[src/rtl/cci_test_flow_pkg.sv]
// cci_test_flow_pkg
// Shared types for the CCI test-AFU flow limiter.
//   t_flow_cnt   : default-width active-line counter (CNT_W = 10)
//   t_flow_lines : line count carried by a request/response (1..4, 0 = fence)
//   t_flow_state : per-channel throttle FSM state
// Optional feature macro used by the limiter: CCI_TEST_FLOW_PEAK_EN.

package cci_test_flow_pkg;

  localparam int FLOW_CNT_W_DEFAULT = 10;

  typedef logic [FLOW_CNT_W_DEFAULT-1:0] t_flow_cnt;
  typedef logic [2:0]                    t_flow_lines;

  typedef enum logic [1:0] {
    OPEN      = 2'd0,
    THROTTLED = 2'd1,
    DRAIN     = 2'd2,
    DONE      = 2'd3
  } t_flow_state;

  // A fence carries no data but still occupies one slot in the FIU.
  function automatic t_flow_lines flowReqLines(input t_flow_lines lines);
    return (lines == 3'd0) ? 3'd1 : lines;
  endfunction

endpackage

[src/rtl/cci_test_flow_chan.sv]
// cci_test_flow_chan
// Active-line counter plus throttle/drain FSM for a single request channel.
// Macro: CCI_TEST_FLOW_PEAK_EN keeps a peak watermark of the count; when it
// is undefined peakLines is tied to 0 and the register does not exist.
//
// Ports:
//   clk, reset    : clock, asynchronous active-high reset
//   reqValid      : request accepted this cycle, reqLines lines (0 = fence)
//   rspValid      : response observed, rspLines lines retired
//   limit         : line cap, 0 disables limiting
//   drainReq      : level, request the channel to drain to zero
//   forceAlmFull  : registered almost-full force
//   activeLines   : registered in-flight count
//   drainDone     : one-cycle pulse when a drain reaches zero
//   underflowErr  : sticky, a response retired more lines than were active
//   peakLines     : peak watermark (0 without the macro)
//
// state     | meaning
// ----------+-------------------------------------------------------------
// OPEN      | traffic flows, no force
// THROTTLED | count near the cap, force held until it falls below off_th
// DRAIN     | drain requested, force held until the count reaches zero
// DONE      | drain finished, force held until drainReq drops

module cci_test_flow_chan
  import cci_test_flow_pkg::*;
#(
  parameter int CNT_W          = 10,
  parameter int ALM_FULL_SLACK = 8,
  parameter int HYST           = 4
) (
  input  logic             clk,
  input  logic             reset,
  input  logic             reqValid,
  input  t_flow_lines      reqLines,
  input  logic             rspValid,
  input  t_flow_lines      rspLines,
  input  logic [CNT_W-1:0] limit,
  input  logic             drainReq,
  output logic             forceAlmFull,
  output logic [CNT_W-1:0] activeLines,
  output logic             drainDone,
  output logic             underflowErr,
  output logic [CNT_W-1:0] peakLines
);

  localparam int SUM_W = CNT_W + 2;
  localparam int TH_W  = CNT_W + 1;

  t_flow_state      state, stateNext;
  t_flow_lines      incLines, decLines;
  logic [SUM_W-1:0] sum;
  logic [CNT_W-1:0] nextLines;
  logic             nextUnderflow;
  logic [TH_W-1:0]  limitExt, nextExt, onTh, offTh;

  // Two's-complement sum: top bit set means the response retired more
  // lines than were in flight.
  always_comb begin
    incLines      = reqValid ? flowReqLines(reqLines) : 3'd0;
    decLines      = rspValid ? rspLines : 3'd0;
    sum           = {2'b00, activeLines} + SUM_W'(incLines) - SUM_W'(decLines);
    nextUnderflow = 1'b0;
    if (sum[SUM_W-1]) begin
      nextLines     = '0;
      nextUnderflow = 1'b1;
    end else if (|sum[SUM_W-2:CNT_W]) begin
      nextLines = '1;
    end else begin
      nextLines = sum[CNT_W-1:0];
    end
  end

  always_comb begin
    limitExt = {1'b0, limit};
    nextExt  = {1'b0, nextLines};
    onTh     = (limitExt > TH_W'(ALM_FULL_SLACK)) ? limitExt - TH_W'(ALM_FULL_SLACK) : '0;
    offTh    = (onTh > TH_W'(HYST)) ? onTh - TH_W'(HYST) : '0;
  end

  // Leaving THROTTLED also requires next < onTh. Normally implied by
  // next <= offTh; when onTh clamps to 0 it keeps force permanent instead
  // of toggling every cycle at a zero count.
  always_comb begin
    stateNext = state;
    case (state)
      OPEN: begin
        if (drainReq)
          stateNext = DRAIN;
        else if ((limit != '0) && (nextExt >= onTh))
          stateNext = THROTTLED;
      end
      THROTTLED: begin
        if (drainReq)
          stateNext = DRAIN;
        else if ((limit == '0) || ((nextExt <= offTh) && (nextExt < onTh)))
          stateNext = OPEN;
      end
      DRAIN: begin
        if (nextLines == '0)
          stateNext = DONE;
      end
      DONE: begin
        if (!drainReq)
          stateNext = OPEN;
      end
      default: stateNext = OPEN;
    endcase
  end

  always_ff @(posedge clk or posedge reset) begin
    if (reset) begin
      state        <= OPEN;
      activeLines  <= '0;
      forceAlmFull <= 1'b0;
      drainDone    <= 1'b0;
      underflowErr <= 1'b0;
    end else begin
      state        <= stateNext;
      activeLines  <= nextLines;
      forceAlmFull <= (stateNext != OPEN);
      drainDone    <= (state == DRAIN) && (stateNext == DONE);
      underflowErr <= underflowErr | nextUnderflow;
    end
  end

`ifdef CCI_TEST_FLOW_PEAK_EN
  always_ff @(posedge clk or posedge reset) begin
    if (reset)
      peakLines <= '0;
    else if (nextLines > peakLines)
      peakLines <= nextLines;
  end
`else
  assign peakLines = '0;
`endif

endmodule

[src/rtl/cci_test_flow_limiter.sv]
// cci_test_flow_limiter
// Per-channel active-request limiter for the MPF test AFU. Counts lines in
// flight on each request channel and forces Tx almost-full as the
// programmed cap approaches, with hysteresis, drain mode and underflow
// detection. One cci_test_flow_chan per channel; this level only slices
// the packed buses.
// Macro: CCI_TEST_FLOW_PEAK_EN enables the peakLines watermark registers;
// undefined, peakLines reads 0.
//
// Ports (all per channel, packed [N_CHANNELS-1:0]):
//   clk, reset    : clock, asynchronous active-high reset
//   reqValid/reqLines, rspValid/rspLines : request/response traffic
//   limit         : line cap, 0 disables limiting
//   drainReq      : level drain request
//   forceAlmFull  : OR'd into Tx almost-full by the parent
//   activeLines   : in-flight count
//   drainDone     : one-cycle drain-complete pulse
//   underflowErr  : sticky underflow flag
//   peakLines     : peak watermark

module cci_test_flow_limiter
  import cci_test_flow_pkg::*;
#(
  parameter int N_CHANNELS     = 2,
  parameter int CNT_W          = 10,
  parameter int ALM_FULL_SLACK = 8,
  parameter int HYST           = 4
) (
  input  logic                             clk,
  input  logic                             reset,
  input  logic [N_CHANNELS-1:0]            reqValid,
  input  logic [N_CHANNELS-1:0][2:0]       reqLines,
  input  logic [N_CHANNELS-1:0]            rspValid,
  input  logic [N_CHANNELS-1:0][2:0]       rspLines,
  input  logic [N_CHANNELS-1:0][CNT_W-1:0] limit,
  input  logic [N_CHANNELS-1:0]            drainReq,
  output logic [N_CHANNELS-1:0]            forceAlmFull,
  output logic [N_CHANNELS-1:0][CNT_W-1:0] activeLines,
  output logic [N_CHANNELS-1:0]            drainDone,
  output logic [N_CHANNELS-1:0]            underflowErr,
  output logic [N_CHANNELS-1:0][CNT_W-1:0] peakLines
);

  for (genvar c = 0; c < N_CHANNELS; c++) begin : gChan
    cci_test_flow_chan #(
      .CNT_W          (CNT_W),
      .ALM_FULL_SLACK (ALM_FULL_SLACK),
      .HYST           (HYST)
    ) chan (
      .clk          (clk),
      .reset        (reset),
      .reqValid     (reqValid[c]),
      .reqLines     (t_flow_lines'(reqLines[c])),
      .rspValid     (rspValid[c]),
      .rspLines     (t_flow_lines'(rspLines[c])),
      .limit        (limit[c]),
      .drainReq     (drainReq[c]),
      .forceAlmFull (forceAlmFull[c]),
      .activeLines  (activeLines[c]),
      .drainDone    (drainDone[c]),
      .underflowErr (underflowErr[c]),
      .peakLines    (peakLines[c])
    );
  end

endmodule

[config.mk]
export PLATFORM = asap7
export DESIGN_NAME = cci_test_flow_limiter
export DESIGN_NICKNAME = d
export VERILOG_FILES = /design/src/rtl/cci_test_flow_pkg.sv /design/src/rtl/cci_test_flow_chan.sv /design/src/rtl/cci_test_flow_limiter.sv
export SDC_FILE = /design/constraint.sdc
export NUM_CORES = 1
export LEC_CHECK = 0
export BUFFER_PORTS_ARGS = -buffer_cell BUFx3_ASAP7_75t_R
export CORE_MARGIN = 1.2
export CORE_UTILIZATION = 59
export CORNER = BC
export CTS_BUF_LIST = BUFx8_ASAP7_75t_R
export DETAILED_ROUTE_END_ITERATION = 8
export GPL_TIMING_DRIVEN = 0
export PLACE_DENSITY = 0.93
export REMOVE_ABC_BUFFERS = 1
export SYNTH_ARGS = -nofsm -noshare
export SYNTH_HDL_FRONTEND = slang
export SYNTH_SLANG_ARGS = --single-unit
[constraint.sdc]
# times in ps, capacitances in fF
create_clock -name clk -period 785 [get_ports clk]
set_clock_uncertainty 5 [all_clocks]
set_input_delay 157 -clock clk [delete_from_list [all_inputs] [get_ports clk]]
set_output_delay 157 -clock clk [all_outputs]
set_load 1 [all_outputs]
==> impl_summary.txt <==
----------------------------------------------------
[Die]
  FP Rows ... 39
  Total die area ... 175.8 µm²
  Core ar. ... 113.7 µm²
  Die width ... 13.26 µm
  Initial standard-cell utilization of the core ... 61.18%
  I/O pin total ... 86
  Die H ... 13.26 µm

[Synth]
  Sequential-to-total area share from yosys stat ... 16.35%
  Flops & latches, synth ... 30
  Ys flop type ... DFFASRHQNx1_ASAP7_75t_R
  Synth unique cells ... 51
  Share of synthesized flip-flops with an asynchronous set or reset ... 100.0%
  Cell count after synthesis ... 616
  Avg Synthesized Cell Area ... 0.1129 µm²
  Cell Area, Synth ... 69.58 µm²
  Synthesis warning total ... 1

[Clock network]
  CTS Root Cell ... BUFx8_ASAP7_75t_R
  Num CTS Buffers ... 5
  Clock latency on the worst-skew pair ... 36 ps
  Clk sinks ... 30
  Clock H-tree levels ... 2
  Number of buffers inserted by post-CTS setup repair ... 0
  Clock input transition at the sequential cells of the worst setup and hold paths ... 11 ps
  Deepest clock path buffer count ... 2
  # hold bufs at CTS ... 0
  Total of cells resized after clock tree synthesis ... 0
  Clock tree from TritonCTS ... done

[Route]
  Detail Route Antenna Nets ... 0
  Via density ... 7.537
  Routed wire per std cell ... 1.897 µm
  Starting DRT DRC Count ... 153
  Total DRC errors in the routed layout ... 0
  Routed wire length ... 1.449 mm
  Total via count in the routed design ... 5758
  First-pass DRT Iterations ... 4

[Pwr]
  Power density over cell area ... 9973 nW/µm²
  Leakage dissipation ... 48.42 nW
  Final Total Pwr ... 0.7678 mW
  Max IR drop VDD ... 5.042 mV

[Finish]
  Share of layout cells above drive strength 1 ... 39.07%
  Fill cell total of the finished layout ... 584
  Layout Nets ... 732
  Register area ... 11.37 µm²
  Final non-filler cell total ... 764
  Area taken by multi-input logic gates ... 50.24 µm²
  Antenna Diode Count ... 0
  Area growth from synthesis to layout ... 10.65%

[Timing]
  Tightest Pin Transition ... 186.1 ps
  Worst path setup slack after routing ... 170.5 ps
  Endpoints failing hold ... 0
  Time the worst path needs with I/O delays and setup ... 614.5 ps
  Unrepaired setup endpoints after global routing ... no
  Ratio of final minimum period to clock period ... 78.28%
  Total negative setup slack ... 0 ps
  Final Hold Slack ... 33.30 ps
  Final Max Slew Viols ... 0
  Top achievable clock speed ... 1.627 GHz
  Final number of setup-violating endpoints ... 0
  Max-Slew Margin vs Limit ... 41.84%

[Run status]
  Result of the run ... complete, no violations

[Critical path]
  Crit. path cell count ... 21
  Origin of the critical flop-to-flop path ... gChan[0].chan.activeLines[0]
  Buf/Inv on CP ... 7
  Data arrival time of the worst path ... 639 ps
  Library cell contributing the largest single delay on the critical path ... FAx1_ASAP7_75t_R
  Worst Reg-to-Reg Cells ... 18
  Delay of the slowest cell on the worst path ... 57 ps
  Cell breakdown of the critical path ... BUFx3 > NOR2x1 > OAI21x1 > OR2x6 > INVx5 > FAx1 > INVx1 > FAx1 > INVx1 > FAx1 > INVx1 > AOI211x1 > INVx4 > FAx1 > NAND2x1 > INVx1 > NAND2x1 > AND4x1 > OA211x2 > OA221x2 > OA33x2
  Endpoint required time on the critical path ... 810 ps
  Startpoint Class ... input port
  Critical path start-end classification ... in2reg
  Crit-path max FO ... 10
  Cell family with the largest share of critical-path delay ... adder cells
  Worst setup startpoint ... reqLines[2]
  Internal reg-to-reg setup slack ... 279 ps
  Setup crit end kind ... flop

[Min path]
  Hold path start ... gChan[1].chan.underflowErr
  Hold depth ... 1
  Worst min-delay path class ... reg2reg

[Global route]
  Global route total overflow ... 0
  Number of global-route vias before repair ... 5306
  Maximum number of pins on one net before global-route repair ... 31
  Total GRT Usage ... 9.728%
  Wire length of the first global-routing pass ... 2.377 mm

[Placement]
  Final weighted congestion in routability-driven placement ... 0.5864
  Post-Place Worst Slack ... 142.3 ps
  Detail Placement HPWL ... 1.207 mm
  Port buffer count ... 65
  # placed instances ... 756

[Run]
  # Max-Cap Violations ... 0

----------------------------------------------------
==> cell type report <==
| type | count | area share, % |
|---|---|---|
| Clock inverter | 2 | 0.1894 |
| Sequential cell | 30 | 14.77 |
| Timing Repair Buffer | 65 | 7.386 |
| Clock buffer | 6 | 1.364 |
| Tap cell | 78 | 2.955 |
| Multi-Input combinational cell | 447 | 65.27 |
| Inverter | 86 | 5.227 |
| Tie cell | 50 | 2.841 |
==> cell families after synthesis <==
group	synth area share [%]
XOR/XNOR	9.702
other	0.1257
adder cells (fa/ha/maj)	3.185
flip-flops	16.35
buffers and inverters	11.32
AND/OR/NAND/NOR	32.80
AO/OA/AOI/OAI	26.53
==> cells in the final DEF, fill, tap and decap left out, drive strengths merged, types with 11 or more instances in the layout <==
| cell | count |
|---|---|
| AND2 | 40 |
| AND3 | 19 |
| AND4 | 14 |
| AO21 | 31 |
| AOI21 | 12 |
| BUF | 71 |
| DFFASRHQN | 30 |
| INV | 88 |
| NAND2 | 39 |
| NOR2 | 23 |
| OA21 | 22 |
| OA211 | 24 |
| OAI21 | 11 |
| OR2 | 32 |
| OR3 | 34 |
| OR4 | 21 |
| TIEHI | 30 |
| TIELO | 20 |
| XNOR2 | 32 |
==> synth_stat cells (20+ instances only) <==
cell type | count | area share (%)
AND2x2_ASAP7_75t_R | 39 | 4.9
AO21x1_ASAP7_75t_R | 29 | 3.6
BUFx2_ASAP7_75t_R | 46 | 4.8
DFFASRHQNx1_ASAP7_75t_R | 30 | 16
INVx1_ASAP7_75t_R | 77 | 4.8
NAND2x1_ASAP7_75t_R | 39 | 4.9
NOR2x1_ASAP7_75t_R | 23 | 2.9
OA211x2_ASAP7_75t_R | 24 | 4.0
OA21x2_ASAP7_75t_R | 22 | 3.2
OR2x2_ASAP7_75t_R | 31 | 3.9
OR3x1_ASAP7_75t_R | 34 | 4.3
OR4x1_ASAP7_75t_R | 20 | 2.9
XNOR2x2_ASAP7_75t_R | 31 | 7.1
==> through the flow <==
stage	area, µm²	utilization (%)
global placement	75.79	66.64
finish	76.98	67.69
floorplan	67.83	-
CTS	76.98	67.69
detailed placement	75.79	66.64
global route	76.98	67.69
==> worst reg2reg max path, stage by stage (launching register included) <==
cell	delay [ps]
DFFASRHQNx1_ASAP7_75t_R	49
OR2x6_ASAP7_75t_R	27
INVx5_ASAP7_75t_R	8
FAx1_ASAP7_75t_R	28
INVx1_ASAP7_75t_R	14
FAx1_ASAP7_75t_R	19
INVx1_ASAP7_75t_R	12
FAx1_ASAP7_75t_R	57
INVx1_ASAP7_75t_R	35
AOI211x1_ASAP7_75t_R	50
INVx4_ASAP7_75t_R	16
FAx1_ASAP7_75t_R	44
NAND2x1_ASAP7_75t_R	14
INVx1_ASAP7_75t_R	14
NAND2x1_ASAP7_75t_R	9
AND4x1_ASAP7_75t_R	20
OA211x2_ASAP7_75t_R	29
OA221x2_ASAP7_75t_R	25
OA33x2_ASAP7_75t_R	26
==> flip-flops by register name, indices dropped and copies added (netlist names) <==
signal	flops
gChan.chan.state	4
gChan.chan.activeLines	20
gChan.chan.underflowErr	2
gChan.chan.drainDone	2
gChan.chan.forceAlmFull	2
==> layer usage <==
layer  GRT usage [%]  up-vias  wire length [µm]
M7                 0        -                 0
M5             2.431        0                44
M6                 0        0                 0
M3             19.58      429               710
M4             2.140       46               172
M2             23.08     3082               520
M1                 -     2201                 -
==> where the power goes <==
| group | internal [mW] | total, mW | switching, mW |
|---|---|---|---|
| clock network | 0.0357 | 0.0580 | 0.0223 |
| logic | 0.303 | 0.590 | 0.287 |
| registers | 0.0834 | 0.119 | 0.0360 |
==> worst paths after layout <==
kind	to
max	gChan[0].chan.forceAlmFull
min	gChan[1].chan.underflowErr
max reg2reg	gChan[0].chan.forceAlmFull
min reg2reg	gChan[1].chan.underflowErr
max in group asynchronous	gChan[0].chan.activeLines[2]
min in group asynchronous	gChan[0].chan.drainDone
No activity file was read; power rests on OpenSTA's default activity.
